==> src/rtl/mem_stage_access_unit.sv <==
// Memory-stage access controller: drives the 16-bit data memory port for scalar and
// 128-bit vector loads/stores, splitting vector accesses into one 16-bit beat per cycle.
//
// state    | meaning
// ---------|---------------------------------------------------------------
// S_IDLE   | sample requests; scalar store, or first beat of other ops
// S_SLOAD  | scalar read data arriving; capture and complete
// S_VSTORE | writing vector lanes 1..LANES-1 from the latched data
// S_VLOAD  | reading lanes 1..LANES-1, capturing the previous lane
// S_VDRAIN | capture last lane and publish the full vector
module mem_stage_access_unit #(
  parameter int ADDR_WIDTH = 16,
  parameter int DATA_WIDTH = 16,
  parameter int LANES      = 8
) (
  input  logic                        clk,
  input  logic                        reset,
  input  logic                        store_scalar,
  input  logic                        store_vector,
  input  logic                        load_scalar,
  input  logic                        load_vector,
  input  logic [ADDR_WIDTH-1:0]       addr_in,
  input  logic [DATA_WIDTH-1:0]       store_data_in,
  input  logic [LANES*DATA_WIDTH-1:0] vector_store_data_in,
  output logic [ADDR_WIDTH-1:0]       dmem_addr,
  output logic [DATA_WIDTH-1:0]       dmem_wdata,
  output logic                        dmem_we,
  output logic                        dmem_re,
  input  logic [DATA_WIDTH-1:0]       dmem_rdata,
  output logic                        stall,
  output logic                        done,
  output logic [DATA_WIDTH-1:0]       load_data_out,
  output logic [LANES*DATA_WIDTH-1:0] vector_load_data_out
);

  localparam int VEC_W  = LANES * DATA_WIDTH;
  localparam int SHD_W  = VEC_W - DATA_WIDTH;
  localparam int BEAT_W = (LANES > 1) ? $clog2(LANES) : 1;
  localparam logic [BEAT_W-1:0] LAST_BEAT = BEAT_W'(LANES - 1);

  typedef enum logic [2:0] {
    S_IDLE   = 3'd0,
    S_SLOAD  = 3'd1,
    S_VSTORE = 3'd2,
    S_VLOAD  = 3'd3,
    S_VDRAIN = 3'd4
  } state_t;

  state_t                  r_state, w_state_nxt;
  logic [BEAT_W-1:0]       r_beat, w_beat_nxt, w_prev_beat;
  logic [ADDR_WIDTH-1:0]   r_base, w_lane_addr;
  logic [VEC_W-1:0]        r_vdata, r_vload_data;
  // The last lane never lands in the shadow; it goes straight to the output on drain.
  logic [SHD_W-1:0]        r_shadow;
  logic [DATA_WIDTH-1:0]   r_load_data, w_lane_wdata;
  logic                    w_latch_base, w_latch_vdata;
  logic                    w_cap_scalar, w_cap_lane, w_cap_final;
  logic                    w_we, w_re, w_stall, w_done;
  logic [ADDR_WIDTH-1:0]   w_addr;
  logic [DATA_WIDTH-1:0]   w_wdata;

  assign w_lane_addr  = r_base + ADDR_WIDTH'(r_beat);
  assign w_lane_wdata = r_vdata[int'(r_beat)*DATA_WIDTH +: DATA_WIDTH];
  assign w_prev_beat  = r_beat - BEAT_W'(1);

  always_comb begin
    w_state_nxt   = r_state;
    w_beat_nxt    = r_beat;
    w_we          = 1'b0;
    w_re          = 1'b0;
    w_addr        = '0;
    w_wdata       = '0;
    w_stall       = 1'b0;
    w_done        = 1'b0;
    w_latch_base  = 1'b0;
    w_latch_vdata = 1'b0;
    w_cap_scalar  = 1'b0;
    w_cap_lane    = 1'b0;
    w_cap_final   = 1'b0;

    case (r_state)
      S_IDLE: begin
        if (store_vector) begin
          w_we          = 1'b1;
          w_addr        = addr_in;
          w_wdata       = vector_store_data_in[DATA_WIDTH-1:0];
          w_stall       = 1'b1;
          w_latch_base  = 1'b1;
          w_latch_vdata = 1'b1;
          w_beat_nxt    = BEAT_W'(1);
          w_state_nxt   = S_VSTORE;
        end else if (load_vector) begin
          w_re         = 1'b1;
          w_addr       = addr_in;
          w_stall      = 1'b1;
          w_latch_base = 1'b1;
          w_beat_nxt   = BEAT_W'(1);
          w_state_nxt  = S_VLOAD;
        end else if (store_scalar) begin
          w_we    = 1'b1;
          w_addr  = addr_in;
          w_wdata = store_data_in;
        end else if (load_scalar) begin
          w_re        = 1'b1;
          w_addr      = addr_in;
          w_stall     = 1'b1;
          w_state_nxt = S_SLOAD;
        end
      end
      S_SLOAD: begin
        w_cap_scalar = 1'b1;
        w_done       = 1'b1;
        w_state_nxt  = S_IDLE;
      end
      S_VSTORE: begin
        w_we    = 1'b1;
        w_addr  = w_lane_addr;
        w_wdata = w_lane_wdata;
        if (r_beat == LAST_BEAT) begin
          w_done      = 1'b1;
          w_beat_nxt  = '0;
          w_state_nxt = S_IDLE;
        end else begin
          w_stall    = 1'b1;
          w_beat_nxt = r_beat + BEAT_W'(1);
        end
      end
      S_VLOAD: begin
        w_re       = 1'b1;
        w_addr     = w_lane_addr;
        w_stall    = 1'b1;
        w_cap_lane = 1'b1;
        if (r_beat == LAST_BEAT) begin
          w_beat_nxt  = '0;
          w_state_nxt = S_VDRAIN;
        end else begin
          w_beat_nxt = r_beat + BEAT_W'(1);
        end
      end
      S_VDRAIN: begin
        w_cap_final = 1'b1;
        w_done      = 1'b1;
        w_state_nxt = S_IDLE;
      end
      default: begin
        w_state_nxt = S_IDLE;
        w_beat_nxt  = '0;
      end
    endcase

    // Reset must silence the memory port in the same cycle, not one edge later.
    if (reset) begin
      w_we    = 1'b0;
      w_re    = 1'b0;
      w_addr  = '0;
      w_wdata = '0;
      w_stall = 1'b0;
      w_done  = 1'b0;
    end
  end

  always_ff @(posedge clk) begin
    if (reset) begin
      r_state      <= S_IDLE;
      r_beat       <= '0;
      r_base       <= '0;
      r_vdata      <= '0;
      r_shadow     <= '0;
      r_load_data  <= '0;
      r_vload_data <= '0;
    end else begin
      r_state <= w_state_nxt;
      r_beat  <= w_beat_nxt;
      if (w_latch_base)  r_base  <= addr_in;
      if (w_latch_vdata) r_vdata <= vector_store_data_in;
      if (w_cap_scalar)  r_load_data <= dmem_rdata;
      if (w_cap_lane)    r_shadow[int'(w_prev_beat)*DATA_WIDTH +: DATA_WIDTH] <= dmem_rdata;
      if (w_cap_final)   r_vload_data <= {dmem_rdata, r_shadow};
    end
  end

  assign dmem_we              = w_we;
  assign dmem_re              = w_re;
  assign dmem_addr            = w_addr;
  assign dmem_wdata           = w_wdata;
  assign stall                = w_stall;
  assign done                 = w_done;
  assign load_data_out        = r_load_data;
  assign vector_load_data_out = r_vload_data;

endmodule

==> config.mk <==
export PLATFORM = ihp-sg13g2
export DESIGN_NAME = mem_stage_access_unit
export DESIGN_NICKNAME = d
export VERILOG_FILES = /design/src/rtl/mem_stage_access_unit.sv
export SDC_FILE = /design/constraint.sdc
export NUM_CORES = 1
export LEC_CHECK = 0
export BUFFER_PORTS_ARGS = -buffer_cell sg13g2_buf_2
export CAP_MARGIN = 10
export CORE_MARGIN = 20
export CORE_UTILIZATION = 35
export CTS_CLUSTER_SIZE = 4
export DETAILED_ROUTE_END_ITERATION = 10
export RECOVER_POWER = 50
export SLEW_MARGIN = 20
export SYNTH_ARGS = -nofsm -noshare
export SYNTH_HDL_FRONTEND = slang
export SYNTH_SLANG_ARGS = --single-unit
==> constraint.sdc <==
create_clock -name clk -period 1.76 [get_ports clk]
set_clock_uncertainty 0.15 [all_clocks]
set_input_delay 0.352 -clock clk [delete_from_list [all_inputs] [get_ports clk]]
set_output_delay 0.352 -clock clk [all_outputs]
set_load 0.01 [all_outputs]
## After elaboration in Yosys (flattened, before gate mapping)

Cells that the tools add are included.
W data, S select, Z words.

- Add/subtract/negate cells: 4
- Equality and inequality tests: 10
- Shift-type cells: 3
- Multiplexer cells: 49
- Bitwise logic cells: 1
- Reduce and logical (&&, ||, !) cells: 5

Operator list:

| operator | number |
|---|---|
| $mux W16 | 9 |
| $shiftx A128 B8 Y16 | 1 |
| $bwmux W112 | 1 |
| $shift A16 B33 Y112 const A | 1 |
| $shiftx A16 B33 Y112 | 1 |
| $pmux W16 S2 | 2 |
| $neg A7 Y33 | 1 |
| $mux W3 | 9 |
| $mux W1 | 22 |
| $pmux W3 S3 | 2 |
| $add A16 B3 Y16 | 1 |
| $ne A4 B4 Y1 const B | 2 |
| $eq A3 B2 Y1 const B | 2 |
| $eq A3 B3 Y1 const B | 2 |
| $pmux W1 S2 | 3 |
| $ne A2 B2 Y1 const B | 2 |
| $reduce_and A4 Y1 | 1 |
| $reduce_or A2 Y1 | 2 |
| $add A3 B1 Y3 const B | 1 |
| $eq A3 B1 Y1 const B | 1 |
| $logic_not A3 Y1 | 1 |
| $ne A3 B3 Y1 const B | 1 |
| $pmux W1 S3 | 1 |
| $sub A3 B1 Y3 const B | 1 |
| other kinds (2) | 2 |

- Bits in registers: 406
- Bits of input ports: 182
- Output and inout port bits: 180

## Longest topological paths before layout

Gate-level depths: netlist of run 1.

- Word-level depth: 6
- Mapped depth: 9
- Gate-level depth less buffers: 5

## Least setup slack after synthesis of run 1

Ideal clock, no wire load.

- Path kind: flip-flop to output port
- Start point: reg r_beat[0]
- End point: out dmem_wdata[13]
- Data arrival time: 1025 ps
- Required time: 1258 ps
- Path slack: 233 ps
- Cell stages (with the launch flop): 9
- Path through: dfrbpq_1 -> buf_8 -> buf_4 -> buf_4 -> mux2_1 -> a22oi_1 -> a21oi_1 -> nand2_1 -> nand3_1

- Cells in the longest elaborated chain, start to end: 3

RTL lines:

| element | line | RTL |
|---|---|---|
| start, declared | 50 | `logic [BEAT_W-1:0] r_beat, w_beat_nxt, w_prev_beat;` |
| start signal, assigned | 173 | `r_beat <= w_beat_nxt;` |
| $shiftx A128 B8 Y16 | 63 | `assign w_lane_wdata = r_vdata[int'(r_beat)*DATA_WIDTH +: DATA_WIDTH];` |
| $pmux W16 S2 | 81 | `case (r_state)` |
| $mux W16 | 152 | `if (reset) begin` |
| end, declared | 26 | `output logic [DATA_WIDTH-1:0] dmem_wdata,` |

No other way between the ends.

## Final worst setup path of run 1

- Start point: reg r_beat[0]
- End point: out dmem_wdata[1]

Same word-level chain as after synthesis.

==> results.ini, run 1 <==
[worst_setup_path]
cpMaxStageDelayCell=o21ai_1
critPathArrivalTime_ns=1.51
cp_max_fo=7
crit_chain=buf_8 > buf_8 > mux2_1 > a22oi_1 > nand2_1 > o21ai_1 > a21oi_1 > buf_2
cp-end-kind=output port
slowest_delay_ns=0.21
critPathRequiredTime_ns=1.26
crit_type=flip-flop to output port
cp-start-kind=flip-flop
worst_path_most_repeated_cell=buf_8

[floorplanning]
boundaryPins=362
die_w_um=359
die_area_um2=129000
rows=83
core_area_um2=99800
n_tap_cell=0
die_h_um=359
start_util_pct=35.6

[sta]
hold_violations=0
hold_ws_ns=0.0410
setup_slack_ns=-0.255
worst_slew_pin_slew_ns=0.370
fmax_ghz=0.496
rsz0062_at_grt=yes
setup_viol=58
fin_crit_ns=2.02
slew_viol_final=0
drv_fanout=1
maxSlewHeadroom_pct=85.3
min_period_over_period_pct=115

[synth]
synth-main-ff-cell=dfrbpq_1
yosysSeqAreaShare_pct=56.0
ys_types=36
synth_common_cells=nand2_1 (836), a21oi_1 (413), dfrbpq_1 (406)
syn_avg_cell_area_um2=16.5
synth_area_um2=35500
yosysWarnings=1
synth_top_area_cell=dfrbpq_1
synth-seq-cells=406
synthTopCellsByArea=dfrbpq_1 (56%), nand2_1 (17%), a21oi_1 (11%), buf_2 (2.0%), buf_8 (1.7%)
yosysMostFrequentCell=nand2_1
synth_top_area_share_pct=56.0
syn_inst=2151

[drt]
route.detailed.wl_per_inst_um=28.7
vias=17287
drtIter0Drc=736
drtPass1Iterations=4
vias_per_cell=5.35
drc=0
routed_wl_um=92800
ant_nets=0

[grt]
grt_max_degree=17
gr-total-overflow=0
grt_pass1_wl_um=135000
grt_use_metal2_pct=19.9
antenna_found_initial=0
grt_pass1_vias=18330
grtUsagemetal3_pct=17.6
grt-busiest-layer=Metal2
grt_usage_pct=9.38
grtUsagemetal4_pct=0.0660

[layout]
fill_cells=5822
diodes=0
drive_gt1_share_pct=15.2
synthToLayoutAreaGrowth_pct=38.0
fin_nets=3402
stdcell_count=3229

[placed_design]
hpwl_um=73000
place_inst=3029
dp_slack_ns=0.0308
routabilityCongestion=0.614
io_buffers=361

[clocking]
numCtsBuffers=119
cts-root-buf=buf_16
path_clk_slew_ns=0.02
clock_path_buffers=3
clock_latency_ns=0.34
ctsHtreeMaxLevel=4
clock_sinks=406
cts_tree=built

[pwr]
power_density_nw_per_um2=594
vdd_ir_drop_max_uv=27600
leakage_nw=3490

[hold_path]
hold_path.class=input port to flip-flop

[status]
violations=fanout limit, setup timing
outcome=complete, but fails checks

[run]
maxCapViolCount=0

## cell type report
cell class              count  area (um2)  share of cell area (%)
inverters                   7        41.7                  0.0852
clock buffers             129        5850                    11.9
clock inverters             1        7.26                  0.0148
repair buffers            754        6910                    14.1
multi-input cells        1526       13300                    27.2
flip-flops and latches    406       19900                    40.6
tie cells                 406        2950                    6.01
## metal layers
layer | wire length, um | share of wire (%)
Metal2 | 42500 | 46
Metal4 | 1840 | 2.0
Metal3 | 48400 | 52
Metal5 | 49 | 0.053
## through the flow
stage               cell area [um2]  power, mW  TNS (ns)  util [%]
global placement              42300       14.6         0      42.3
floorplan                     38400       14.0         0         -
global route                  49000       29.8    -21.38      49.1
CTS                           49100       29.2     -7.09      49.1
finish                        49000       29.1     -8.30      49.1
detailed placement            42300       14.6         0      42.4
## what timing repair did
action / 4_1_cts / 5_1_grt
endpoints found under the hold margin: 15 / 3
hold buffers: 15 / 3
setup buffers: 39 / 16
pin swaps: 55 / 21
endpoints found under the setup margin: 35 / 60
gates resized for setup: 68 / 28
## path summary, 6_finish.rpt
path                                                 from                                     to  slack, ns  cells past startpoint
worst max-delay path               r_beat[0]$_SDFFE_PP0P_                          dmem_wdata[1]      -0.26                      8
worst min register to register  r_shadow[55]$_SDFFE_PP0P_  vector_load_data_out[55]$_SDFFE_PP0P_       0.14                      2
worst min-delay path             vector_store_data_in[89]               r_vdata[89]$_SDFFE_PP0P_       0.04                      3
worst max register to register     r_beat[0]$_SDFFE_PP0P_                r_state[0]$_SDFFE_PP0P_      -0.22                     21
## logic make-up (layout without fill, tap and decap cells)
group	Yosys count	in the layout	share of synthesized area, %
multiplexers	45	45	2.97
other	1	406	0.0204
flip-flops	406	406	56.0
buffers and inverters	218	891	6.72
AO/OA/AOI/OAI	497	497	13.1
XOR/XNOR	17	17	0.695
AND/OR/NAND/NOR	967	967	20.5
## sequential cells by signal, summed over array words and instances (netlist names)
| signal | count |
|---|---|
| r_base | 16 |
| r_vdata | 128 |
| r_beat | 3 |
| r_state | 3 |
| vector_load_data_out | 128 |
| load_data_out | 16 |
| r_shadow | 112 |
## placed cells by master, fill, tap and decap left out, drive strengths merged, types with 5 or more instances in the layout
cell type	netlist	layout
buf	211	865
nand2	836	836
dfrbpq	406	406
nand4	5	5
mux4	12	12
a221oi	7	7
mux2	33	33
nor3	15	15
a22oi	38	38
nand2b	6	6
nand3	28	28
inv	7	8
nor2	29	29
xor2	12	12
and2	19	19
dlygate4sd3	0	18
o21ai	32	32
nor2b	11	11
or2	12	12
tiehi	1	406
xnor2	5	5
a21oi	419	419
## where the power goes
| part | internal, mW | switching [mW] |
|---|---|---|
| clock | 10.6 | 3.82 |
| sequential | 12.9 | 0.104 |
| combinational | 0.748 | 1.01 |
## critical path, delay by kind of cell (launching register included)
family          cells  cell delay (ns)
compound gates      3             0.42
mux                 1             0.18
simple gates        1             0.06
buf+inv             3             0.31
flops               1             0.20
No activity file was read; power rests on OpenSTA's default activity.
==> inputs of run 2 (changes only) <==
- SETUP_SLACK_MARGIN: unset -> 0.4
==> run 2 against run 1 <==
Effect of this change:
- critical path type unchanged
- clock power about the same
- first-iteration DRC count up 13%
- sequential share of layout area down 4.4 points
- register-to-register slack improved by 0.34 ns
- routed wire length is 5.8% higher
- the flow still finishes with violations (fanout limit, setup timing)
- die area is the same
- final cell count is 2.4% higher
- critical endpoint is now dmem_wdata[0]
- combinational power increased by 36%
- power rose by 2.3%
- count of clock-buffer cells in the layout is the same
- largest power group unchanged
==> results.ini, run 2 (same netlist as run 1, synthesis figures left out) <==
[clocking]
clock_sinks=406
clock_path_buffers=3
numCtsBuffers=119
cts-root-buf=buf_16
cts_tree=built
clock_latency_ns=0.36
ctsHtreeMaxLevel=4
path_clk_slew_ns=0.02

[layout]
final_cell_mix=nand2_1 (576), tiehi (406), dfrbpq_1 (397)
fin_util_pct=55.0
final_common_cell=nand2_1
synthToLayoutAreaGrowth_pct=54.6
fin_nets=3480
drive_gt1_share_pct=34.5
diodes=0
fill_cells=5289

[sta]
drv_fanout=1
setup_viol=34
fin_crit_ns=1.96
timing.setup.tns_ns=-5.38
min_period_over_period_pct=111
worst_slew_pin_slew_ns=0.248
fmax_ghz=0.511
slew_viol_final=0
rsz0062_at_grt=yes
hold_ws_ns=0.0351
maxSlewHeadroom_pct=90.1
setup_slack_ns=-0.199
hold_violations=0

[drt]
routed_wl_um=98200
route.detailed.wl_per_inst_um=29.7
vias=17906
drtPass1Iterations=4
vias_per_cell=5.41
ant_nets=0
drc=0
drtIter0Drc=834

[grt]
gr-total-overflow=0
grt_pass1_vias=18365
grt_pass1_wl_um=136000
grt_max_degree=17
grt_usage_pct=9.38
antenna_found_initial=0

[pwr]
power_mw=29.8
leakage_nw=3300
power_density_nw_per_um2=543
vdd_ir_drop_max_uv=11500

[worst_setup_path]
cp-end-kind=output port
critPathRequiredTime_ns=1.26
crit_chain=buf_1 > buf_8 > mux2_1 > nand2_1 > nand3_1 > o21ai_1 > a21oi_1 > buf_2
crit_type=flip-flop to output port
slowest_delay_ns=0.20
cp-start-kind=flip-flop
critPathArrivalTime_ns=1.46
cp_top_family=compound AO/OA/AOI/OAI gates
cp.buffers_inverters=3
cp_max_fo=5
cpMaxStageDelayCell=dfrbpq_2

[run]
maxCapViolCount=0

[floorplanning]
boundaryPins=362
rows=83
die_w_um=359
start_util_pct=35.6
die_area_um2=129000
n_tap_cell=0
die_h_um=359
core_area_um2=99800

[status]
outcome=complete, but fails checks
violations=fanout limit, setup timing

[hold_path]
hold_path.class=input port to flip-flop

[placed_design]
io_buffers=361
hpwl_um=73100
routabilityCongestion=0.618

==> run 2: cell count changes in the layout (fill, tap and decap cells not counted), moves of 53 or more <==
| cell | previous run | this run |
|---|---|---|
| nand2_2 | 10 | 260 |
| buf_2 | 259 | 350 |
| nand2_1 | 826 | 576 |
| buf_1 | 423 | 267 |
| buf_16 | 132 | 186 |
| a21oi_2 | 7 | 182 |
| a21oi_1 | 412 | 237 |
| buf_8 | 35 | 88 |
==> run 2: cell type report <==
cell class,count,area (um2),share of cell area (%)
Sequential cell,406,19900,36.3
Multi-Input combinational cell,1526,15300,27.8
Timing Repair Buffer,832,10900,19.8
Clock buffer,129,5850,10.7
Tie cell,406,2950,5.37
Inverter,7,45.4,0.0826
Clock inverter,1,7.26,0.0132
==> run 2: report_power, final <==
group          total (mW)  internal, mW  switching [mW]
clock                14.4          10.6            3.84
combinational        2.39          1.20            1.19
sequential           13.0          12.9           0.120
==> run 2: per-layer routing <==
metal / share of wire (%) / routed length, um / track usage (%) / vias up
Metal1: - / - / - / 9354
Metal2: 49 / 48100 / 20.6 / 8255
Metal3: 49 / 48200 / 17.0 / 295
Metal5: 0.0041 / 4 / 0 / -
Metal4: 2.0 / 1930 / 0.135 / 2
==> run 2: timing repair <==
item	CTS	global route
hold buffers	46	2
gates cloned	0	0
setup buffers	36	77
pin swaps	70	223
resized for setup	233	651
hold endpoints to repair	46	2
setup endpoints to repair	427	422
==> run 2: worst reg2reg max path, stage by stage (launching register included) <==
cell and delay, ns:
dfrbpq_2 0.20, buf_1 0.08, buf_2 0.08, buf_8 0.08, nand3b_1 0.12, buf_2 0.11, buf_2 0.08, buf_8 0.08
nor2_2 0.09, and2_2 0.19, buf_8 0.13, nand2_2 0.06, a21oi_2 0.07
==> run 2: final timing paths <==
check	slack, ns	end	start	cells after the start
worst max-delay path	-0.20	dmem_wdata[0]	r_beat[0]$_SDFFE_PP0P_	8
worst min-delay path	0.04	r_vdata[85]$_SDFFE_PP0P_	vector_store_data_in[85]	3
worst max register to register	0.12	r_shadow[0]$_SDFFE_PP0P_	r_state[0]$_SDFFE_PP0P_	12
worst min register to register	0.13	vector_load_data_out[102]$_SDFFE_PP0P_	r_shadow[102]$_SDFFE_PP0P_	2
==> run 2: through the flow <==
step           worst slack, ns  cells  area (um2)
4_1_cts                 -0.243   3228       50200
5_1_grt                 -0.372   3307       54900
2_1_floorplan            0.272   2556       38500
3_3_place_gp           -0.0192   3016       42000
3_5_place_dp           -0.0248   3016       42000
6_report                -0.199   3307       54900
==> inputs of run 3 (changes only) <==
- BUFFER_PORTS_ARGS: -buffer_cell sg13g2_buf_2 -> -buffer_cell sg13g2_buf_4
==> run 3 against run 2 <==
Effect of this change:
- the flow still finishes with violations (fanout limit, setup timing)
- critical path type unchanged
- setup slack got worse by 0.097 ns
- first-iteration DRC count fell by 11%
- critical path depth rose by 1
- via count rose by 1.1%
- final area fell by 0.62%
- critical endpoint is now dmem_wdata[10]
- clock power barely moved
- worst hold slack improved by 0.0080 ns
- sequential cell count did not move
==> results.ini, run 3 (same netlist as run 1, synthesis figures left out) <==
[grt]
grt_max_degree=17
grt_pass1_wl_um=140000
gr-total-overflow=0
grt_pass1_vias=18765
antenna_found_initial=0
grt_usage_pct=9.62

[layout]
fin_nets=3469
stdcell_count=3296
final_cell_mix=nand2_1 (673), tiehi (406), dfrbpq_1 (398)
synthToLayoutAreaGrowth_pct=53.7
diodes=0
drive_gt1_share_pct=25.9
final_common_cell=nand2_1
fill_cells=5272

[drt]
drtPass1Iterations=5
routed_wl_um=98500
drc=0
drtIter0Drc=741
vias_per_cell=5.49
ant_nets=0
vias=18106
route.detailed.wl_per_inst_um=29.9

[sta]
setup_viol=176
min_period_over_period_pct=117
slew_viol_final=0
worst_slew_pin_slew_ns=0.357
maxSlewHeadroom_pct=85.7
fin_crit_ns=2.06
setup_slack_ns=-0.296
drv_fanout=1
fmax_ghz=0.486
hold_ws_ns=0.0431
rsz0062_at_grt=yes
hold_violations=0

[floorplanning]
start_util_pct=35.6
die_h_um=359
die_w_um=359
die_area_um2=129000
n_tap_cell=0
rows=83
boundaryPins=362
core_area_um2=99800

[clocking]
ctsHtreeMaxLevel=4
numCtsBuffers=119
clock_sinks=406
cts_tree=built
path_clk_slew_ns=0.02
clock_path_buffers=3
clock_latency_ns=0.35
cts-root-buf=buf_16

[pwr]
power_frac_clock_pct=48.6
p_int_mw=24.6
seqPwrFrac_pct=43.7
power_mw=29.7
p_sw_mw=5.10
swShare_pct=17.1
leakage_nw=3310
combPwrFrac_pct=7.8
vdd_ir_drop_max_uv=15100
power_density_nw_per_um2=545

[worst_setup_path]
cp-start-kind=flip-flop
cp_max_fo=5
crit_type=flip-flop to output port
reg2reg_setup_slack_ns=-0.25
critPathArrivalTime_ns=1.55
cp-end-kind=output port
reg2reg_depth=10
r2r-start=r_state[1]$_SDFFE_PP0P_
critPathRequiredTime_ns=1.26
r2r-end=vector_load_data_out[23]$_SDFFE_PP0P_

[status]
outcome=complete, but fails checks
violations=fanout limit, setup timing

[placed_design]
place_inst=2992
hpwl_um=74700
io_buffers=361
routabilityCongestion=0.619

[run]
maxCapViolCount=0

[hold_path]
holdPathStages=3
min_to=r_base[0]$_SDFFE_PP0P_
hp-start=addr_in[0]
hold_path.class=input port to flip-flop

run 3: worst max path at each step:
stage	start	end	slack, ns	cells after the start
6_report	r_beat[1]$_SDFFE_PP0P_	dmem_wdata[10]	-0.30	9
5_1_grt	r_beat[0]$_SDFFE_PP0P_	dmem_wdata[8]	-0.41	9
4_1_cts	r_beat[1]$_SDFFE_PP0P_	dmem_wdata[10]	-0.32	9
3_5_place_dp	r_beat[1]$_SDFFE_PP0P_	dmem_wdata[10]	-0.23	9
3_3_place_gp	store_scalar	dmem_re	-0.03	7
2_1_floorplan	r_beat[0]$_SDFFE_PP0P_	dmem_addr[14]	0.27	7
run 3: through the flow:
stage	TNS (ns)	utilization, %	area, um2	worst slack, ns
after CTS	-7.89	52.6	52500	-0.316
final	-17.09	54.6	54600	-0.296
after floorplan	0	-	38500	0.272
after global routing	-40.41	54.6	54600	-0.409
after global placement	-0.0336	43.9	43800	-0.0336
after detailed placement	-3.93	43.9	43900	-0.226
run 3: per-layer routing:
layer   vias up  wire [um]  track usage [%]
Metal1     9328          -                -
Metal2     8392      47200             21.1
Metal3      378      48900             17.5
Metal4        8       2400            0.175
Metal5        -         75                0
run 3: power groups by stage:
stage | Clock (mW) | Sequential (mW) | Combinational [mW]
after floorplan | 0 | 13.0 | 1.03
after global placement | 0 | 13.0 | 1.66
after detailed placement | 0 | 13.1 | 1.68
after CTS | 14.5 | 13.0 | 1.96
after global routing | 15.0 | 13.0 | 2.48
final | 14.4 | 13.0 | 2.32
run 3: repair_timing:
action,4_1_cts,5_1_grt
setup buffers,60,55
pin swaps,100,128
endpoints found under the hold margin,37,25
gates cloned,0,0
resized for setup,279,371
hold buffers,37,22
setup endpoints to repair,434,426
run 3: critical path, cell delays in order, from the launching register on:
cell      delay, ns
dfrbpq_2       0.20
buf_8          0.08
buf_16         0.07
buf_4          0.10
mux2_1         0.17
a22oi_1        0.11
a21oi_2        0.10
o21ai_1        0.18
a21oi_2        0.11
buf_8          0.09
run 3: layout make-up:
type,instances,area [um2],area share (%)
clock buffers,129,5850,10.7
clock inverters,1,7.26,0.0133
inverters,7,41.7,0.0765
multi-input cells,1526,14600,26.7
flip-flops and latches,406,19900,36.5
tie cells,406,2950,5.40
repair buffers,821,11200,20.6
